<file path="src/rtl/ac_pkg.sv">
// ac_pkg: command codes, ALU op selects and FSM state type shared by the accumulator stage
package ac_pkg;
  localparam logic [3:0] CMD_ADD  = 4'd0;
  localparam logic [3:0] CMD_AND  = 4'd1;
  localparam logic [3:0] CMD_LDA  = 4'd2;
  localparam logic [3:0] CMD_CMA  = 4'd3;
  localparam logic [3:0] CMD_CIR  = 4'd4;
  localparam logic [3:0] CMD_CIL  = 4'd5;
  localparam logic [3:0] CMD_CLA  = 4'd6;
  localparam logic [3:0] CMD_CLE  = 4'd7;
  localparam logic [3:0] CMD_CME  = 4'd8;
  localparam logic [3:0] CMD_INC  = 4'd9;
  localparam logic [3:0] CMD_SPA  = 4'd10;
  localparam logic [3:0] CMD_SNA  = 4'd11;
  localparam logic [3:0] CMD_SZA  = 4'd12;
  localparam logic [3:0] CMD_SZE  = 4'd13;
  localparam logic [3:0] CMD_NOP  = 4'd14;
  localparam logic [3:0] CMD_RSVD = 4'd15;
  localparam logic [2:0] ALU_ADD  = 3'b000;
  localparam logic [2:0] ALU_AND  = 3'b001;
  localparam logic [2:0] ALU_LDDR = 3'b010;
  localparam logic [2:0] ALU_CMA  = 3'b011;
  localparam logic [2:0] ALU_SHR  = 3'b100;
  localparam logic [2:0] ALU_SHL  = 3'b101;
  localparam logic [2:0] ALU_PASS = 3'b110;
  typedef enum logic {IDLE, EXEC} state_t;
endpackage

</file>
<file path="src/rtl/ac_unit_skip_eval.sv">
// ac_skip_eval: skip decision for the register-reference skip commands, from pre-writeback AC/E
module ac_skip_eval
  import ac_pkg::*;
#(
  parameter int W = 16
) (
  input  logic [3:0]   cmd,
  input  logic [W-1:0] ac,
  input  logic         e,
  output logic         skip
);
  // non-skip commands never skip
  always_comb
    skip = cmd == CMD_SPA ? ~ac[W-1] :
           cmd == CMD_SNA ? ac[W-1] :
           cmd == CMD_SZA ? (ac == '0) :
           cmd == CMD_SZE ? ~e : 1'b0;
endmodule

</file>
<file path="src/rtl/ac_unit.sv">
// ac_unit: accumulator stage driving the external ALU and holding AC, E and flags
module ac_unit
  import ac_pkg::*;
#(
  parameter int W = 16
) (
  input  logic         clk,
  input  logic         rst_n,
  input  logic         cmd_valid,
  output logic         cmd_ready,
  input  logic [3:0]   cmd,
  input  logic [W-1:0] dr_in,
  output logic [2:0]   alu_op,
  output logic [W-1:0] alu_ac,
  output logic [W-1:0] alu_dr,
  output logic         alu_e_in,
  input  logic [W-1:0] alu_out,
  input  logic         alu_e_out,
  input  logic         alu_co,
  input  logic         alu_ovf,
  input  logic         alu_z,
  input  logic         alu_n,
  output logic [W-1:0] ac,
  output logic         e,
  output logic [3:0]   flags,
  output logic         done,
  output logic         skip,
  output logic         illegal
);
  state_t state;
  logic [3:0] cmd_q;
  logic [W-1:0] dr_q;
  logic skip_c;
  logic wr_ac;
  assign cmd_ready = state == IDLE;
  assign alu_ac = ac;
  assign alu_e_in = e;
  assign wr_ac = cmd_q <= CMD_CLA || cmd_q == CMD_INC;
  ac_skip_eval #(.W(W)) u_skip (.cmd(cmd_q), .ac(ac), .e(e), .skip(skip_c));
  // ALU drive decoded from the latched command; IDLE and non-ALU commands pass AC through
  always_comb begin
    alu_op = ALU_PASS;
    alu_dr = dr_q;
    if (state == EXEC) begin
      case (cmd_q)
        CMD_ADD: alu_op = ALU_ADD;
        CMD_AND: alu_op = ALU_AND;
        CMD_LDA: alu_op = ALU_LDDR;
        CMD_CMA: alu_op = ALU_CMA;
        CMD_CIR: alu_op = ALU_SHR;
        CMD_CIL: alu_op = ALU_SHL;
        CMD_CLA: begin alu_op = ALU_AND; alu_dr = '0; end
        CMD_INC: begin alu_op = ALU_ADD; alu_dr = W'(1); end
        default: alu_op = ALU_PASS;
      endcase
    end
  end
  // two-state handshake FSM: latch in IDLE, write back and pulse done from EXEC
  always_ff @(posedge clk or negedge rst_n) begin
    if (!rst_n) begin
      state   <= IDLE;
      cmd_q   <= '0;
      dr_q    <= '0;
      ac      <= '0;
      e       <= 1'b0;
      flags   <= '0;
      done    <= 1'b0;
      skip    <= 1'b0;
      illegal <= 1'b0;
    end else begin
      done    <= 1'b0;
      skip    <= 1'b0;
      illegal <= 1'b0;
      if (state == IDLE) begin
        if (cmd_valid) begin
          cmd_q <= cmd;
          dr_q  <= dr_in;
          state <= EXEC;
        end
      end else begin
        if (wr_ac) begin
          ac    <= alu_out;
          flags <= {alu_co, alu_ovf, alu_z, alu_n};
        end
        if (cmd_q == CMD_ADD || cmd_q == CMD_CIR || cmd_q == CMD_CIL) e <= alu_e_out;
        else if (cmd_q == CMD_CLE) e <= 1'b0;
        else if (cmd_q == CMD_CME) e <= ~e;
        done    <= 1'b1;
        skip    <= skip_c;
        illegal <= cmd_q == CMD_RSVD;
        state   <= IDLE;
      end
    end
  end
endmodule

</file>
<file path="config.mk">
export PLATFORM = ihp-sg13g2
export DESIGN_NAME = ac_unit
export DESIGN_NICKNAME = d
export VERILOG_FILES = /design/src/rtl/ac_pkg.sv /design/src/rtl/ac_unit_skip_eval.sv /design/src/rtl/ac_unit.sv
export SDC_FILE = /design/constraint.sdc
export NUM_CORES = 1
export LEC_CHECK = 0
export BUFFER_PORTS_ARGS = -buffer_cell sg13g2_buf_4
export CAP_MARGIN = 20
export CORE_MARGIN = 20
export CORE_UTILIZATION = 45
export DETAILED_ROUTE_END_ITERATION = 16
export PLACE_DENSITY = 0.84
export SETUP_SLACK_MARGIN = 0.5
export SLEW_MARGIN = 25
export SYNTH_ARGS = -nofsm -noshare
export SYNTH_HDL_FRONTEND = slang
export SYNTH_SLANG_ARGS = --single-unit
</file>
<file path="constraint.sdc">
create_clock -name clk -period 3.1 [get_ports clk]
set_input_delay 0.155 -clock clk [delete_from_list [all_inputs] [get_ports clk]]
set_output_delay 0.155 -clock clk [all_outputs]
set_load 0.01 [all_outputs]
</file>
==> metrics.yaml, run 1 <==
clock_tree:
  cts_buffers: 9
  hold_buffers: 0
  clk_latency_ns: 0.22
  post-cts-setup-buffers: 0
  clk_pin_slew_worst_paths_ns: 0.04
  h-tree-depth: 3
  cts_tree: "built"
  cts_num_sinks: 45
  cts-root-buf: "buf_4"
  clock_path_buffers: 2
  cts_resized: 0
sta:
  period_needed_ns: 1.730
  fin_setup_tns_ns: 0
  finClkSkew_ns: 0.003451
  period_share_pct: 55.80
  setup_viol: 0
  slew_headroom_pct: 80.42
  finalHoldViolCount: 0
  fmax_mhz: 578.1
  rsz0062_at_grt: "no"
  tightest_slew_ns: 0.4908
  drv_slew: 0
  drv_fanout: 0
power:
  powerDensity_nw_per_um2: 313.9
  power_mw: 1.664
  peakVddDrop_uv: 5016
  leakagePower_nw: 214.1
routing:
  finalWirelength_mm: 8.360
  firstDrtPassIters: 4
  dr_wl_metal4_um: 26
  wl_per_cell_um: 29.33
  top_layer: "Metal4"
  routed-wl-metal3_mm: 3.276
  wl_metal2_mm: 5.057
  vias: 1559
  ant_nets: 0
  via_per_inst: 5.470
  drcViolationCount: 0
  drt_iter0_markers: 72
logic_synthesis:
  yosys-top-cells-count: "dfrbpq_1 (45), mux2_1 (35), buf_1 (17), and2_1 (15), o21ai_1 (10)"
  synth_seq_cells: 45
  ys_top_cells_by_area: "dfrbpq_1 (58%), mux2_1 (17%), and2_1 (3.6%)"
  synth_cell_type_count: 25
  yosys_warnings: 1
  syn_inst: 177
  ys_seq_area_share_pct: 58.30
  synthesis.nets: 221
  synth_most_common_cell: "dfrbpq_1"
  synth_top_area_share_pct: 58.30
  yosysTopAreaCell: "dfrbpq_1"
  ys.flop_type: "dfrbpq_1"
  syn-mean-instance-area_um2: 21.36
  netlist_area_um2: 3781
floorplanning:
  tap_cells: 0
  fp.dieArea_um2: 17340
  initial_core_util_pct: 47.69
  core_area_um2: 7929
  die_w_um: 131.7
  boundaryPins: 105
  die_h_um: 131.7
  rows: 23
worst_setup_path:
  slowest_stage: "o21ai_1"
  ff2ff_setup_slack_ns: 1.40
  rr_startpoint: "cmd_q[1]$_DFFE_PN0P_"
  path_cells: "buf_1, nand2b_2, nor3_1, o21ai_1, buf_1, and2_1, buf_4"
  critPathMaxFanout: 8
  crit_path_end_kind: "output pin"
  regToRegEndpoint: "ac[12]$_DFFE_PN0P_"
  endpoint: "alu_dr[4]"
  cpPeakStageDelay_ns: 0.35
  cp.arrival_ns: 1.57
  worst_setup_path_start_kind: "register"
  setup.worst_path.start: "cmd_q[1]$_DFFE_PN0P_"
  crit_top_cell: "buf_1"
  r2r_cells: 7
  crit_type: "register to output pin"
  crit_required_ns: 2.94
cells_and_area:
  fillCellCount: 366
  drive_above_1_share_pct: 41.40
  diodes: 0
  synthToLayoutAreaGrowth_pct: 40.16
  final_nets: 328
placed_design:
  place.gp.congestion: 0.5333
  io_buffers: 104
  hpwl_mm: 7.208
min_path:
  hp-class: "input pin to register"
outcome:
  outcome: "completed"
global_route:
  antenna_found_initial: 0
  grt_pass1_vias: 1657
  grt-ovfl-total: 0
  grt_util_all_layers_pct: 6.697
  grt_start_max_net_pins: 9
  grt_pass1_wl_mm: 12.38
flow_run:
  drv_cap: 0
-- sequential cells by signal, summed over array words and instances (netlist names) --
signal and count:
illegal 1, flags 4, skip 1, cmd_q 4
dr_q 16, alu_e_in 1, done 1, ac 16
state 1
-- placed cells by master, fill, tap and decap left out, types with 2 or more instances in the layout --
master / Yosys / final
nand2b_1: 4 / 4
mux2_1: 35 / 35
dfrbpq_1: 45 / 45
o21ai_1: 10 / 10
buf_4: 1 / 113
nor2b_1: 3 / 3
a21oi_1: 6 / 6
nor2_1: 2 / 2
xnor2_1: 2 / 2
nand2_1: 7 / 7
inv_1: 4 / 7
nor3_1: 6 / 6
mux2_2: 2 / 2
nor4_1: 3 / 3
buf_1: 17 / 18
and2_1: 15 / 15
-- stage by stage --
stage / instances / setup slack, ns / util [%] / hold WS (ns) / cell area (um2)
5_1_grt: 285 / 1.227 / 66.84 / 0.07780 / 5300
2_1_floorplan: 177 / 2.068 / - / 0.1922 / 3781
3_3_place_gp: 273 / 1.482 / 64.99 / 0.3068 / 5153
4_1_cts: 285 / 1.336 / 66.84 / 0.07993 / 5300
6_report: 285 / 1.370 / 66.84 / 0.08705 / 5300
3_5_place_dp: 273 / 1.421 / 64.99 / 0.3086 / 5153
-- kinds of logic (layout without fill, tap and decap cells) --
kind of cell              after synthesis  in the layout  synth area share (%)
xor gates and xnor gates                2              2                0.7678
DFF                                    45             45                 58.30
AOI/OAI and AO/OA                      18             18                 4.607
buffers and inverters                  31            139                 7.869
and+or+nand+nor                        44             44                 10.60
muxes                                  37             37                 17.85
-- critical path: cells and delay by family, from the launching register on --
| family | cells | cell delay (ns) |
|---|---|---|
| AND/OR/NAND/NOR | 3 | 0.33 |
| AO/OA/AOI/OAI | 1 | 0.35 |
| buffers and inverters | 3 | 0.48 |
| flip-flops | 1 | 0.19 |
-- per-layer routing --
metal	global-route usage, %	up-vias
Metal1	-	841
Metal2	18.98	703
Metal3	9.095	15
Metal4	0	0
Metal5	0	-
-- worst min-delay path by stage --
stage | slack (ns) | from | cells past startpoint | end
finish | 0.09 | cmd[3] | 3 | cmd_q[3]$_DFFE_PN0P_
global route | 0.08 | cmd[3] | 3 | cmd_q[3]$_DFFE_PN0P_
CTS | 0.08 | cmd[0] | 3 | cmd_q[0]$_DFFE_PN0P_
detailed placement | 0.31 | dr_q[4]$_DFFE_PN0P_ | 1 | dr_q[4]$_DFFE_PN0P_
global placement | 0.31 | dr_q[3]$_DFFE_PN0P_ | 1 | dr_q[3]$_DFFE_PN0P_
floorplan | 0.19 | state$_DFF_PN0_ | 0 | done$_DFF_PN0_
-- report_power, final --
part           total, mW  internal (mW)  switching (mW)
Clock              0.228          0.109           0.119
Combinational      0.445          0.284           0.161
Sequential         0.991          0.923          0.0671
-- cell type report --
class | count | area, um2 | share of cell area [%]
timing repair buffer | 122 | 1640 | 30.95
multi-input combinational | 101 | 1279 | 24.14
clock inverter | 3 | 16.33 | 0.3081
inverter | 5 | 29.03 | 0.5478
clock buffer | 9 | 130.6 | 2.465
sequential | 45 | 2205 | 41.60
(Power assumes the default switching activity.)
==> inputs of run 2 (changes only) <==
Clock period 3.1 ns to 1.65 ns, I/O delays scaled along.
==> metrics.yaml, run 2 (same netlist as run 1, synthesis figures left out) <==
global_route:
  grt_start_max_net_pins: 9  # unchanged
  grt_pass1_wl_mm: 13.09  # +5.8%
  antenna_found_initial: 0  # unchanged
  grt_util_all_layers_pct: 7.157  # +0.46 points
  grt_pass1_vias: 1717  # +3.6%
  grt-ovfl-total: 0  # unchanged
routing:
  wl_per_cell_um: 29.61  # +0.96%
  finalWirelength_mm: 9.062  # +8.4%
  firstDrtPassIters: 4  # unchanged
  drcViolationCount: 0  # unchanged
  ant_nets: 0  # unchanged
  drt_iter0_markers: 66  # -8.3%
  vias: 1683  # +8.0%
  via_per_inst: 5.500  # +0.55%
worst_setup_path:
  crit_type: "register to output pin"
  worst_setup_path_start_kind: "register"
  r2r_cells: 7  # unchanged
  ff2ff_setup_slack_ns: 0.55  # -0.85 ns
  crit_path_end_kind: "output pin"
  critPathMaxFanout: 8  # unchanged
  crit_required_ns: 1.57  # -1.37 ns
  setup.worst_path.start: "cmd_q[1]$_DFFE_PN0P_"
  rr_startpoint: "cmd_q[1]$_DFFE_PN0P_"
  cp.arrival_ns: 1.16  # -0.41 ns
  regToRegEndpoint: "ac[7]$_DFFE_PN0P_"
placed_design:
  post-place-ws_ns: 0.4267  # -0.9943 ns
  io_buffers: 104  # unchanged
  place.gp.congestion: 0.5279  # -1.0%
  hpwl_mm: 7.351  # +2.0%
cells_and_area:
  diodes: 0  # unchanged
  final_cell_mix: "buf_4 (112), dfrbpq_1 (41), mux2_1 (35)"
  top_regs: "ac (16), dr_q (16)"
  drive_above_1_share_pct: 44.12  # +2.7 points
  final_nets: 349  # +6.4%
  synthToLayoutAreaGrowth_pct: 46.64
  mostFrequentLayoutCell: "buf_4"
power:
  powerDensity_nw_per_um2: 576.6  # +84%
  leakagePower_nw: 203.3  # -5.0%
  power_mw: 3.197  # +92%
  peakVddDrop_uv: 5290  # +5.5%
sta:
  fin_setup_tns_ns: 0  # unchanged
  finalHoldViolCount: 0  # unchanged
  slew_headroom_pct: 89.09  # +8.7 points
  period_needed_ns: 1.241
  fmax_mhz: 806.0
  fin_ws_ns: 0.4093  # -0.9609 ns
  drv_slew: 0  # unchanged
  finClkSkew_ns: 0.006248  # +0.002797 ns
  rsz0062_at_grt: "yes"
  setup_viol: 0  # unchanged
  tightest_slew_ns: 0.2736  # -0.2172 ns
  drv_fanout: 0  # unchanged
  period_share_pct: 75.19
min_path:
  hp-class: "input pin to register"
  hold_path_depth: 3  # unchanged
  hold_start: "cmd[0]"
  hold-path-endpoint: "cmd_q[0]$_DFFE_PN0P_"
floorplanning:
  fp.dieArea_um2: 17340  # unchanged
  boundaryPins: 105  # unchanged
  rows: 23  # unchanged
  tap_cells: 0  # unchanged
  initial_core_util_pct: 47.69  # unchanged
  die_h_um: 131.7  # unchanged
  die_w_um: 131.7  # unchanged
  core_area_um2: 7929  # unchanged
clock_tree:
  clk_pin_slew_worst_paths_ns: 0.04  # about the same
  h-tree-depth: 3  # unchanged
  cts_tree: "built"
  cts_buffers: 9  # unchanged
  cts-root-buf: "buf_4"
  clk_latency_ns: 0.23  # about the same
  cts_num_sinks: 45  # unchanged
  clock_path_buffers: 2  # unchanged
outcome:
  outcome: "completed"
flow_run:
  drv_cap: 0  # unchanged
[run 2: changes by cell type in the layout (fill, tap and decap cells not counted), sizes merged]
| cell | before | now |
|---|---|---|
| dlygate4sd3 | 0 | 1 |
| buf | 131 | 151 |
[run 2: worst max path at each step]
stage,slack [ns],endpoint
after floorplan,0.62,ac[11]$_DFFE_PN0P_
after global placement,0.47,ac[11]$_DFFE_PN0P_
after detailed placement,0.43,ac[4]$_DFFE_PN0P_
after CTS,0.44,alu_dr[5]
after global routing,0.31,alu_dr[13]
final,0.41,alu_dr[13]
[run 2: final cells by class]
cell class	count	area (um2)
inverter	5	29.03
multi-input combinational	101	1301
clock inverter	3	16.33
timing repair buffer	143	1856
clock buffer	9	130.6
sequential	45	2212
fill	348	2384
[run 2: critical path: stages (launching register included)]
cell,delay (ns)
dfrbpq_2,0.20
nand2b_2,0.13
nor3_2,0.13
o21ai_1,0.15
buf_2,0.14
and2_1,0.10
buf_8,0.08
[run 2: through the flow]
stage	std cells	instance area (um2)	util, %	hold WS (ns)
after global placement	277	5182	65.35	0.2448
after global routing	306	5545	69.93	0.001589
after floorplan	177	3781	-	0.1781
after detailed placement	277	5182	65.35	0.2448
after CTS	294	5432	68.51	0.003501
final	306	5545	69.93	0.01313
[run 2: what timing repair did]
action | CTS | global route
hold buffers | 1 | 0
endpoints found under the setup margin | 36 | 38
setup buffers | 4 | 12
gates resized for setup | 14 | 3
pin swaps | 12 | 7
hold endpoints to repair | 1 | 0
[run 2: report_power, final]
| group | internal, mW | total (mW) | switching (mW) |
|---|---|---|---|
| clock | 0.206 | 0.437 | 0.231 |
| combinational | 0.568 | 0.892 | 0.324 |
| sequential | 1.74 | 1.87 | 0.130 |
[run 2: metal layers]
layer   global-route usage, %  vias to the layer above  routed length (um)
Metal4                      0                        2                 206
Metal1                      -                      881                   -
Metal3                  9.257                       33                3267
Metal2                  20.90                      767                5580
Metal5                      0                        -                   8
==> inputs of run 3 (changes only) <==
Settings changed: CORE_UTILIZATION 45 to 43.
Clock period 1.65 ns to 1.07 ns, I/O delays scaled along.
==> metrics.yaml, run 3 (same netlist as run 1, synthesis figures left out) <==
global_route:
  grt_pass1_wl_mm: 13.95  # +6.5%
  grt-ovfl-total: 0  # unchanged
  grt_util_all_layers_pct: 7.398  # +0.24 points
  antenna_found_initial: 0  # unchanged
  grt_start_max_net_pins: 9  # unchanged
  grt_pass1_vias: 1822  # +6.1%
cells_and_area:
  final_cell_mix: "buf_4 (95), mux2_1 (35), buf_8 (32)"
  diodes: 0  # unchanged
  top_regs: "ac (16), dr_q (16)"
  mostFrequentLayoutCell: "buf_4"
  finalNonFillerCells: 354  # +16%
  synthToLayoutAreaGrowth_pct: 78.50
  multi_input_area_um2: 1337  # +2.8%
  drive_above_1_share_pct: 51.41  # +7.3 points
  ff_latch_area_um2: 2248  # +1.6%
  fin_util_pct: 79.49  # +9.6 points
  design_area_um2: 6750  # +22%
  fillCellCount: 285  # -18%
  final_nets: 396  # +13%
floorplanning:
  die_h_um: 133.8  # +1.6%
  rows: 24  # +4.3%
  die_w_um: 133.8  # +1.6%
  boundaryPins: 105  # unchanged
  core_area_um2: 8491  # +7.1%
  tap_cells: 0  # unchanged
  fp.dieArea_um2: 17900  # +3.2%
  initial_core_util_pct: 44.53  # -3.2 points
worst_setup_path:
  crit_path_end_kind: "output pin"
  rr_startpoint: "cmd_q[1]$_DFFE_PN0P_"
  critPathMaxFanout: 8  # unchanged
  regToRegEndpoint: "ac[3]$_DFFE_PN0P_"
  worst_setup_path_start_kind: "register"
  cp.arrival_ns: 1.14  # -0.02 ns
  crit_type: "register to output pin"
  r2r_cells: 8  # +1
  crit_required_ns: 1.02  # -0.55 ns
  ff2ff_setup_slack_ns: -0.10  # -0.65 ns
placed_design:
  place_area_um2: 5274  # +1.8%
  hpwl_mm: 7.306  # -0.60%
  dp.cells: 275  # -0.72%
  post-place-ws_ns: 0.06131  # -0.3654 ns
  io_buffers: 104  # unchanged
  place.gp.congestion: 0.4978  # -5.7%
clock_tree:
  h-tree-depth: 3  # unchanged
  cts-root-buf: "buf_4"
  cts_num_sinks: 45  # unchanged
  clk_latency_ns: 0.23  # about the same
  cts_buffers: 9  # unchanged
  cts_tree: "built"
  clk_pin_slew_worst_paths_ns: 0.05  # about the same
  clock_path_buffers: 2  # unchanged
sta:
  finalHoldViolCount: 0  # unchanged
  tightest_slew_ns: 0.2415  # -0.03210 ns
  fmax_mhz: 840.1
  finClkSkew_ns: 0.01062  # +0.004373 ns
  setup_viol: 38  # +38
  period_share_pct: 111.2
  slew_headroom_pct: 90.37  # +1.3 points
  drv_slew: 0  # unchanged
  fin_ws_ns: -0.1203  # -0.5296 ns
  rsz0062_at_grt: "yes"
  drv_fanout: 0  # unchanged
  period_needed_ns: 1.190
routing:
  via_per_inst: 5.689  # +3.4%
  dr_wl_metal4_um: 358  # +74%
  firstDrtPassIters: 4  # unchanged
  wl_per_cell_um: 32.32  # +9.1%
  drt_iter0_markers: 92  # +39%
  vias: 2014  # +20%
  finalWirelength_mm: 11.44  # +26%
  routed-wl-metal3_mm: 4.027  # +23%
  wl_metal2_mm: 7.032  # +26%
  ant_nets: 0  # unchanged
  drcViolationCount: 0  # unchanged
outcome:
  outcome: "finished, violations left"
  failed_checks: "negative setup slack"
min_path:
  hold-path-endpoint: "dr_q[5]$_DFFE_PN0P_"
  hold_path_depth: 2  # -1
  hp-class: "input pin to register"
  hold_start: "dr_in[5]"
power:
  leakagePower_nw: 199.1  # -2.1%
  powerDensity_nw_per_um2: 820.0  # +42%
  peakVddDrop_uv: 6803  # +29%
flow_run:
  drv_cap: 0  # unchanged
[run 3: changes by cell type in the layout (fill, tap and decap cells not counted), moves of 17 or more]
cell	previous run	this run
buf_4	112	95
buf_8	3	32
dfrbpq_1	41	21
dfrbpq_2	4	24
dlygate4sd3_1	1	30
[run 3: critical path: stages, from the launching register on]
cell,delay [ns]
dfrbpq_2,0.23
buf_1,0.09
nor3_2,0.04
o21ai_1,0.09
buf_2,0.12
buf_4,0.12
and2_1,0.11
buf_4,0.10
[run 3: worst max path at each step]
stage	start	endpoint	cells after the start
6_report	cmd_q[2]$_DFFE_PN0P_	alu_dr[10]	7
5_1_grt	cmd_q[2]$_DFFE_PN0P_	alu_dr[15]	7
4_1_cts	cmd_q[1]$_DFFE_PN0P_	alu_dr[15]	6
3_5_place_dp	cmd_q[1]$_DFFE_PN0P_	alu_dr[15]	6
3_3_place_gp	cmd_q[3]$_DFFE_PN0P_	alu_dr[7]	5
2_1_floorplan	cmd_q[1]$_DFFE_PN0P_	ac[11]$_DFFE_PN0P_	5
[run 3: what timing repair did]
item	4_1_cts	5_1_grt
setup buffers	21	15
resized for setup	49	33
hold buffers	6	24
hold endpoints to repair	6	24
endpoints found under the setup margin	102	105
pin swaps	8	7
[run 3: report_power, final]
part | internal (mW) | switching (mW)
Combinational | 1.23 | 0.626
Sequential | 2.72 | 0.224
Clock | 0.329 | 0.403
[run 3: layout make-up]
class | instances | share of cell area (%)
Multi-Input combinational cell | 101 | 19.81
Sequential cell | 45 | 33.31
Timing Repair Buffer | 190 | 43.98
Clock buffer | 10 | 2.043
Inverter | 5 | 0.6183
Clock inverter | 3 | 0.2419
[run 3: metrics by stage]
step	setup TNS [ns]	hold slack (ns)	power, mW
after CTS	-2.710	0.00008428	5.252
after floorplan	0	0.1462	3.471
after global placement	0	0.2189	4.228
final	-2.964	0.01463	5.534
after global routing	-5.455	-0.005703	5.725
after detailed placement	0	0.2199	4.267
[run 3: metal layers]
| metal | part of all wire, % | up-vias | global-route usage (%) |
|---|---|---|---|
| Metal5 | 0.19 | - | 0 |
| Metal4 | 3.1 | 3 | 0 |
| Metal3 | 35 | 70 | 9.047 |
| Metal2 | 61 | 962 | 22.34 |
| Metal1 | - | 979 | - |
